### src/rtl/ped_crossing_ctrl.sv
// Pedestrian crossing controller: button debounce, pass_request pulse and walk lamps.
// Optional accepted-request counter enabled by defining PED_REQ_COUNT_EN.
module ped_crossing_ctrl #(
    parameter int unsigned DEB_CYCLES = 4,
    parameter int unsigned SHORTEN_TH = 10,
    parameter int unsigned FLASH_TH   = 5,
    parameter int unsigned FLASH_DIV  = 2,
    parameter int unsigned TIMEOUT    = 200
) (
    input  logic       clk,
    input  logic       rst_n,
    input  logic       btn_raw,
    input  logic       red,
    input  logic       yellow,
    input  logic       green,
    input  logic [7:0] clock,
    output logic       pass_request,
    output logic       walk,
    output logic       walk_flash,
    output logic       req_pending,
    output logic       fault,
    output logic [7:0] req_count
);

    typedef enum logic [2:0] {
        IDLE,
        ARMED,
        WAIT_RED,
        WALK,
        CLEAR
    } state_t;

    localparam int unsigned TW = (TIMEOUT > 1) ? $clog2(TIMEOUT + 1) : 1;
    localparam int unsigned FW = (FLASH_DIV > 1) ? $clog2(FLASH_DIV + 1) : 1;

    localparam logic [7:0]    DEB_MAX  = 8'(DEB_CYCLES);
    localparam logic [7:0]    FLASH_C  = 8'(FLASH_TH);
    localparam logic [7:0]    SHORT_C  = 8'(SHORTEN_TH);
    localparam logic [TW-1:0] TMO_LAST = TW'(TIMEOUT - 1);
    localparam logic [FW-1:0] FD_LAST  = FW'(FLASH_DIV - 1);

    state_t        state;
    logic          sync1;
    logic          sync2;
    logic [7:0]    deb_cnt;
    logic          press;
    logic [TW-1:0] wait_tmr;
    logic [FW-1:0] flash_tmr;
    logic          legal;
    logic          walk_ok;

    // exactly one lamp lit: odd count, but not all three
    assign legal   = (red ^ yellow ^ green) & ~(red & yellow & green);
    assign walk_ok = clock > FLASH_C;

    always_ff @(posedge clk or negedge rst_n) begin
        if (!rst_n) begin
            sync1   <= 1'b0;
            sync2   <= 1'b0;
            deb_cnt <= 8'd0;
            press   <= 1'b0;
        end else begin
            sync1 <= btn_raw;
            sync2 <= sync1;
            if (!sync2) begin
                deb_cnt <= 8'd0;
            end else if (deb_cnt != DEB_MAX) begin
                deb_cnt <= deb_cnt + 8'd1;
            end
            press <= sync2 && (deb_cnt == DEB_MAX - 8'd1);
        end
    end

    always_ff @(posedge clk or negedge rst_n) begin
        if (!rst_n) begin
            state        <= IDLE;
            pass_request <= 1'b0;
            walk         <= 1'b0;
            walk_flash   <= 1'b0;
            req_pending  <= 1'b0;
            fault        <= 1'b0;
            wait_tmr     <= '0;
            flash_tmr    <= '0;
        end else begin
            pass_request <= 1'b0;
            if (!legal) begin
                fault       <= 1'b1;
                state       <= IDLE;
                walk        <= 1'b0;
                walk_flash  <= 1'b0;
                req_pending <= 1'b0;
            end else begin
                unique case (state)
                    IDLE: begin
                        if (press && !fault) begin
                            state       <= ARMED;
                            req_pending <= 1'b1;
                        end
                    end
                    ARMED: begin
                        if (red && walk_ok) begin
                            state       <= WALK;
                            walk        <= 1'b1;
                            req_pending <= 1'b0;
                        end else if (green && clock > SHORT_C) begin
                            pass_request <= 1'b1;
                            state        <= WAIT_RED;
                            wait_tmr     <= '0;
                        end
                    end
                    WAIT_RED: begin
                        if (red) begin
                            state       <= WALK;
                            walk        <= walk_ok;
                            req_pending <= 1'b0;
                        end else if (wait_tmr == TMO_LAST) begin
                            state    <= ARMED;
                            wait_tmr <= '0;
                        end else begin
                            wait_tmr <= wait_tmr + TW'(1);
                        end
                    end
                    WALK: begin
                        if (!red) begin
                            state <= IDLE;
                            walk  <= 1'b0;
                        end else if (!walk_ok) begin
                            state      <= CLEAR;
                            walk       <= 1'b0;
                            walk_flash <= 1'b1;
                            flash_tmr  <= '0;
                        end else begin
                            walk <= 1'b1;
                        end
                    end
                    CLEAR: begin
                        if (!red) begin
                            state      <= IDLE;
                            walk_flash <= 1'b0;
                        end else if (flash_tmr == FD_LAST) begin
                            walk_flash <= ~walk_flash;
                            flash_tmr  <= '0;
                        end else begin
                            flash_tmr <= flash_tmr + FW'(1);
                        end
                    end
                    default: state <= IDLE;
                endcase
            end
        end
    end

`ifdef PED_REQ_COUNT_EN
    logic [7:0] cnt_q;

    always_ff @(posedge clk or negedge rst_n) begin
        if (!rst_n) begin
            cnt_q <= 8'd0;
        end else if (legal && !fault && press && state == IDLE && cnt_q != 8'hFF) begin
            cnt_q <= cnt_q + 8'd1;
        end
    end

    assign req_count = cnt_q;
`else
    assign req_count = 8'd0;
`endif

endmodule

### config.mk
export PLATFORM = asap7
export DESIGN_NAME = ped_crossing_ctrl
export DESIGN_NICKNAME = d
export VERILOG_FILES = /design/src/rtl/ped_crossing_ctrl.sv
export SDC_FILE = /design/constraint.sdc
export NUM_CORES = 1
export LEC_CHECK = 0
export ABC_AREA = 1
export BUFFER_PORTS_ARGS = -buffer_cell BUFx2_ASAP7_75t_R
export CAP_MARGIN = 10
export CORE_MARGIN = 1
export CORE_UTILIZATION = 55
export CORNER = BC
export DETAILED_ROUTE_END_ITERATION = 10
export PLACE_DENSITY = 0.78
export REMOVE_ABC_BUFFERS = 1
export SLEW_MARGIN = 0
export SYNTH_ARGS = -nofsm -noshare
export SYNTH_HDL_FRONTEND = slang
export SYNTH_SLANG_ARGS = --single-unit
### constraint.sdc
# times in ps, capacitances in fF
create_clock -name clk -period 260 [get_ports clk]
set_clock_uncertainty 20 [all_clocks]
set_input_delay 13 -clock clk [delete_from_list [all_inputs] [get_ports clk]]
set_output_delay 13 -clock clk [all_outputs]
set_load 1 [all_outputs]
==> results of run 1 <==
-- synth_stat cells --
library cell,instances
INVx1,39
NAND2x1,30
DFFASRHQNx1,29
OAI21x1,28
NOR2x1,22
AOI21x1,15
BUFx2,10
AND2x2,7
AND3x1,7
AO21x1,5
NOR3x1,5
OA21x2,5
NOR2x2,4
BUFx6f,3
NAND3x1,3
XOR2x2,3
AND4x1,2
AOI22x1,2
NAND2x2,2
OAI22x1,2
AND3x4,1
AND5x1,1
BUFx4f,1
INVx2,1
INVx3,1
NAND3x2,1
OR2x2,1
OR3x1,1
TIEHIx1,1
TIELOx1,1
XNOR2x2,1
-- through the flow --
stage               util (%)  std cells  total power, mW  setup slack (ps)  hold slack (ps)
finish                  66.7        353            0.591              20.8            -2.39
global route            66.7        353            0.612              11.9             1.96
CTS                     66.6        352            0.593              21.1            0.157
detailed placement      62.8        329            0.444              25.4            -5.78
global placement        62.8        329            0.441              29.1            -5.91
floorplan                  -        255            0.405              32.2            -23.9
-- final cells by class --
cell class,instances,area [um^2]
Clock buffer,8,0.948
Fill cell,299,17.8
Inverter,41,1.84
Multi-Input combinational cell,148,16.1
Sequential cell,29,11.0
Tap cell,54,1.57
Tie cell,37,1.62
Timing Repair Buffer,36,2.65
-- timing repair --
| item | in CTS | in global routing |
|---|---|---|
| hold endpoints to repair | 35 | 1 |
| setup buffers | 0 | 0 |
| hold buffers | 15 | 1 |
-- worst max path at each step --
stage / startpoint / endpoint / slack, ps
CTS: state[0] / wait_tmr[3] / 21
floorplan: state[0] / wait_tmr[1] / 32
finish: state[0] / wait_tmr[3] / 21
detailed placement: state[0] / wait_tmr[2] / 25
global placement: state[0] / wait_tmr[3] / 29
global route: state[0] / wait_tmr[3] / 12
-- per-layer routing --
layer  GRT usage [%]  wire [um]  part of all wire, %
M2              14.7        168                   38
M3              13.8        222                   50
M4              2.24         39                  8.7
M5              2.39         17                  3.8
M6                 0          0                    0
M7                 0          0                    0
-- placed cells by master, fill, tap and decap left out, types with 3 or more instances in the layout --
master / count
NAND2x1: 30
NOR3x1: 5
NAND3x1: 3
AO21x1: 5
NOR2x2: 4
BUFx2: 39
TIELOx1: 8
OAI21x1: 28
DFFASRHQNx1: 29
NOR2x1: 22
AND3x1: 7
INVx1: 39
OA21x2: 5
XOR2x2: 3
TIEHIx1: 29
AOI21x1: 15
AND2x2: 7
-- worst reg2reg max path, stage by stage, from the launching register on --
cell,delay (ps)
DFFASRHQNx1,63
NAND2x2,22
NOR2x2,19
INVx2,18
NOR2x2,14
INVx3,10
AOI21x1,33
NAND2x1,23
OAI21x1,10
-- registers in the layout, indices dropped and copies added, names as in the netlist, 2 cells and up --
| name | count |
|---|---|
| deb_cnt | 8 |
| wait_tmr | 8 |
| state | 3 |
| flash_tmr | 2 |
-- kinds of logic after synthesis --
logic type	Yosys count	synth area share [%]
DFF	29	36.3
other	2	0.289
buffers and inverters	55	10.3
and+or+nand+nor	87	29.4
AOI/OAI and AO/OA	57	21.6
xor gates and xnor gates	4	2.12
-- power by group through the flow --
| stage | clock [mW] | sequential, mW | combinational [mW] |
|---|---|---|---|
| 2_1_floorplan | 0 | 0.223 | 0.181 |
| 3_3_place_gp | 0 | 0.222 | 0.220 |
| 3_5_place_dp | 0 | 0.222 | 0.221 |
| 4_1_cts | 0.147 | 0.218 | 0.228 |
| 5_1_grt | 0.153 | 0.221 | 0.239 |
| 6_report | 0.146 | 0.218 | 0.227 |
==> out/results.tsv, run 1 <==
stage	metric	value	unit
critical_path	worst r2r src	state[0]	
min_path	min-delay worst type	in -> async	
critical_path	reg2reg setup slack	21	ps
clock_tree	clock sink count	29	
critical_path	slowest stage delay, CP	63	ps
critical_path	CP Class	reg -> reg	
power	power density cells	16500	mW/mm^2
yosys	Synth Register Bits	29	
critical_path	cell mode on critical path	NOR2x2	
timing	setup-violating endpoint count in the final report	0	
clock_tree	clock latency on the worst-skew pair	37	ps
yosys	Avg Cell Area, Syn	0.130	um^2
timing	min Tclk post-route	239	ps
yosys	Synth top area share	36.3	%
clock_tree	total number of H-tree levels	2	
power	Reg power frac	36.9	%
yosys	cells after synthesis	234	
route	Initial DRC Count	23	
critical_path	Cell Chain, Critical Path	NAND2x2 > NOR2x2 > INVx2 > NOR2x2 > INVx3 > AOI21x1 > NAND2x1 > OAI21x1	
clock_tree	CTS max path bufs	2	
die	Core Area	53.5	um^2
timing	max-slew violations	0	
timing	Fin. Hold Viols	2	
layout	share of cells above drive strength 1	23.7	%
die	Die Wd	9.42	um
route	Routed WL per cell	1.27	um
yosys	Ys Warns	1	
critical_path	Worst path depth	8	
grt	grt total ovfl	0	
route	final wirelength	447	um
die	Rows	27	
die	Starting Density	56.6	%
timing	Peak Freq	4.18	GHz
timing	Least-Margin Pin Slew	100	ps
critical_path	worst path bufs/invs	2	
critical_path	delay-heaviest family, CP	simple AND/OR/NAND/NOR gates	
power	Net Sw Frac	39.5	%
clock_tree	cts repair resizes	0	
clock_tree	clock-pin slew on the worst setup and hold paths	22	ps
flow_run	Maximum Capacitance Violations	0	
grt	Total Routing Usage GR	6.81	%
yosys	top cells by area, synth	DFFASRHQNx1, OAI21x1, NAND2x1	
critical_path	Worst Path Required	270	ps
timing	part of the cycle the worst path needs	92.0	%
layout	fin nets	312	
layout	diode count	0	
layout	P&R area growth vs syn	17.9	%
placement	Buffers on Ports	18	
grt	largest net degree at the start of global routing	30	
layout	final instance area	35.7	um^2
route	vias per std cell	5.63	
timing	Hold Slack	-2.39	ps
power	switching power	234	uW
clock_tree	CTS root buf	BUFx2	
route	DR vias	1987	
critical_path	FF-to-FF path depth	8	
power	Pleak	17.2	nW
timing	RSZ-0062 raised after global routing	false	
placement	Post-DP HPWL	357	um
die	Ports	27	
die	Die Ht	9.42	um
yosys	mapped cell area	30.3	um^2
yosys	Netlist cell types	31	
route	DRC	0	
route	antenna viol nets, final	0	
status	status	finished, violations left	
placement	Placer Congestion	0.532	
power	Gate power share	38.4	%
critical_path	FF-to-FF End	wait_tmr[3]	
grt	vias in the first global route	1952	
route	drt pass-1 iters	2	
status	failing checks	negative hold slack	
placement	Post-DP Area	33.6	um^2
power	worst vdd ir	3.95	mV
critical_path	CP endpoint kind	register	
critical_path	Max Fanout on Critical Path	11	
grt	first-pass GRT wire length	789	um
critical_path	crit path DAT	250	ps
critical_path	crit path launch type	register	
timing	Max transition margin	68.7	%
yosys	area leader, netlist	DFFASRHQNx1	
power	clock power share	24.7	%
clock_tree	TritonCTS clock tree	built	
critical_path	Slowest-stage cell, CP	DFFASRHQNx1	
timing	setup tns final	0	ps
power	Internal Power	357	uW
yosys	register area share after synthesis	36.3	%
die	Die ar.	88.8	um^2
clock_tree	CTS Buf Count	5	
No activity file was read; power rests on OpenSTA's default activity.
==> inputs of run 2 (changes only) <==
--- a/config.mk
+++ b/config.mk
@@ -13,4 +13,5 @@
 export CORNER = BC
 export DETAILED_ROUTE_END_ITERATION = 10
+export HOLD_SLACK_MARGIN = 2.0
 export PLACE_DENSITY = 0.78
 export REMOVE_ABC_BUFFERS = 1
--- a/constraint.sdc
+++ b/constraint.sdc
@@ -4,3 +4,3 @@
 set_input_delay 13 -clock clk [delete_from_list [all_inputs] [get_ports clk]]
 set_output_delay 13 -clock clk [all_outputs]
-set_load 1 [all_outputs]
+set_load 10 [all_outputs]
==> out/results.tsv, run 2 (synthesized netlist as in run 1, its figures left out) <==
stage	metric	value	unit	change
layout	largest registers	deb_cnt: 8 flops, wait_tmr: 8 flops, state: 3 flops		
timing	setup tns final	0	ps	unchanged
die	Rows	27		unchanged
power	worst vdd ir	3.98	mV	+0.80%
critical_path	worst r2r src	state[0]		
clock_tree	TritonCTS clock tree	built		
layout	most frequent cells in the layout	BUFx2, INVx1, NAND2x1, DFFASRHQNx1, TIEHIx1		
grt	Total Routing Usage GR	6.84	%	+0.025 points
timing	RSZ-0062 raised after global routing	false		
critical_path	FF-to-FF End	wait_tmr[3]		
power	Pleak	17.2	nW	+0.25%
layout	Register Area	11.0	um^2	unchanged
clock_tree	clock-pin slew on the worst setup and hold paths	22	ps	about the same
critical_path	CP endpoint kind	register		
die	Die Ht	9.42	um	unchanged
critical_path	crit path launch type	register		
layout	Layout Cells excl Fill	354		+0.28%
layout	P&R area growth vs syn	18.1	%	
grt	vias in the first global route	1954		+0.10%
layout	fin nets	313		+0.32%
clock_tree	CTS max path bufs	2		unchanged
timing	part of the cycle the worst path needs	92.0	%	about the same
clock_tree	CTS Buf Count	5		unchanged
timing	Peak Freq	4.18	GHz	about the same
die	Die ar.	88.8	um^2	unchanged
route	Routed WL per cell	1.26	um	-0.28%
route	antenna viol nets, final	0		unchanged
critical_path	FF-to-FF path depth	8		unchanged
clock_tree	total number of H-tree levels	2		unchanged
route	drt pass-1 iters	2		unchanged
timing	Hold Slack	7.28	ps	+9.67 ps
die	Die Wd	9.42	um	unchanged
power	power density cells	17200	mW/mm^2	+4.1%
route	Initial DRC Count	23		unchanged
die	Ports	27		unchanged
placement	pre-CTS WS	25.4	ps	unchanged
critical_path	reg2reg setup slack	21	ps	about the same
power	Power, Total	616	uW	+4.3%
layout	Fillers	302		+1.0%
critical_path	delay-heaviest family, CP	simple AND/OR/NAND/NOR gates		
placement	Post-DP HPWL	357	um	unchanged
min_path	hold path startpoint	clock[3]		
grt	first-pass GRT wire length	792	um	+0.38%
timing	setup-violating endpoint count in the final report	0		unchanged
clock_tree	post-CTS setup buffer count	0		unchanged
die	Core Area	53.5	um^2	unchanged
critical_path	cell mode on critical path	NOR2x2		
clock_tree	CTS root buf	BUFx2		
route	DR vias	1987		unchanged
timing	min Tclk post-route	239	ps	-0.103 ps
placement	Buffers on Ports	18		unchanged
status	status	finished, final reports clean		
critical_path	crit path DAT	249	ps	about the same
critical_path	Cell Chain, Critical Path	NAND2x2 > NOR2x2 > INVx2 > NOR2x2 > INVx3 > AOI21x1 > NAND2x1 > OAI21x1		
critical_path	Slowest-stage cell, CP	DFFASRHQNx1		
critical_path	Max Fanout on Critical Path	11		unchanged
die	Starting Density	56.6	%	unchanged
timing	Max transition margin	68.7	%	about the same
critical_path	CP Class	reg -> reg		
placement	placed cells	329		unchanged
clock_tree	clock sink count	29		unchanged
route	DRC	0		unchanged
flow_run	Maximum Capacitance Violations	0		unchanged
critical_path	slowest stage delay, CP	63	ps	about the same
min_path	Worst Hold End	wait_tmr[7]		
clock_tree	clock latency on the worst-skew pair	37	ps	about the same
timing	Fin. Hold Viols	0		-2
placement	Placer Congestion	0.532		unchanged
route	final wirelength	447	um	unchanged
clock_tree	cts repair resizes	0		unchanged
route	vias per std cell	5.61		-0.28%
timing	fin worst setup slack	20.9	ps	+0.103 ps
grt	largest net degree at the start of global routing	30		unchanged
timing	max-slew violations	0		unchanged
clock_tree	Hold Buf Count CTS	16		+1
critical_path	worst path bufs/invs	2		unchanged
layout	diode count	0		unchanged
min_path	hold path depth	7		
timing	Least-Margin Pin Slew	100	ps	+0.208 ps
critical_path	Worst Path Required	270	ps	about the same
layout	commonest non-fill, non-tap cell in the layout	BUFx2		
grt	grt total ovfl	0		unchanged
layout	multi-input logic area	16.1	um^2	unchanged
min_path	min-delay worst type	in -> reg		
layout	share of cells above drive strength 1	24.0	%	+0.25 points
## run 2: cell count changes in the layout (fill, tap and decap cells not counted)
cell and delta:
BUFx2 +1
## run 2: layer usage
metal,vias to the layer above,track usage [%],wire length [um],part of all wire (%)
M7,-,0,0,0
M6,0,0,0,0
M5,0,2.39,17,3.8
M4,22,2.24,39,8.7
M3,86,13.8,221,49
M2,1057,14.8,169,38
M1,822,-,-,-
## run 2: how the worst max path moves through the flow
stage	from	end	cells past startpoint
after CTS	state[0]	wait_tmr[3]	8
after global routing	state[0]	wait_tmr[3]	8
final	state[0]	wait_tmr[3]	8
after detailed placement	state[0]	wait_tmr[2]	8
after global placement	state[0]	wait_tmr[3]	8
after floorplan	state[0]	wait_tmr[1]	6
## run 2: power by group
group          total (mW)  switching [mW]  internal (mW)
combinational       0.253           0.156         0.0966
sequential          0.218          0.0427          0.175
clock               0.145          0.0595         0.0860
total               0.616           0.258          0.358
## run 2: worst reg2reg max path, delay by kind of cell (launching register included)
kind                   cells  stage delay, ps
DFF                        1              63
buffers and inverters      2              28
and+or+nand+nor            4              78
AOI/OAI and AO/OA          2              43
## run 2: metrics by stage
| step | instance area [um^2] | utilization (%) |
|---|---|---|
| 2_1_floorplan | 30.6 | - |
| 3_3_place_gp | 33.6 | 62.8 |
| 3_5_place_dp | 33.6 | 62.8 |
| 4_1_cts | 35.7 | 66.7 |
| 5_1_grt | 35.8 | 66.9 |
| 6_report | 35.8 | 66.9 |
## run 2: cell type report
type,count,share of cell area (%)
Clock buffer,8,2.65
Inverter,41,5.13
Multi-Input combinational cell,148,45.0
Sequential cell,29,30.7
Tap cell,54,4.40
Tie cell,37,4.52
Timing Repair Buffer,37,7.61
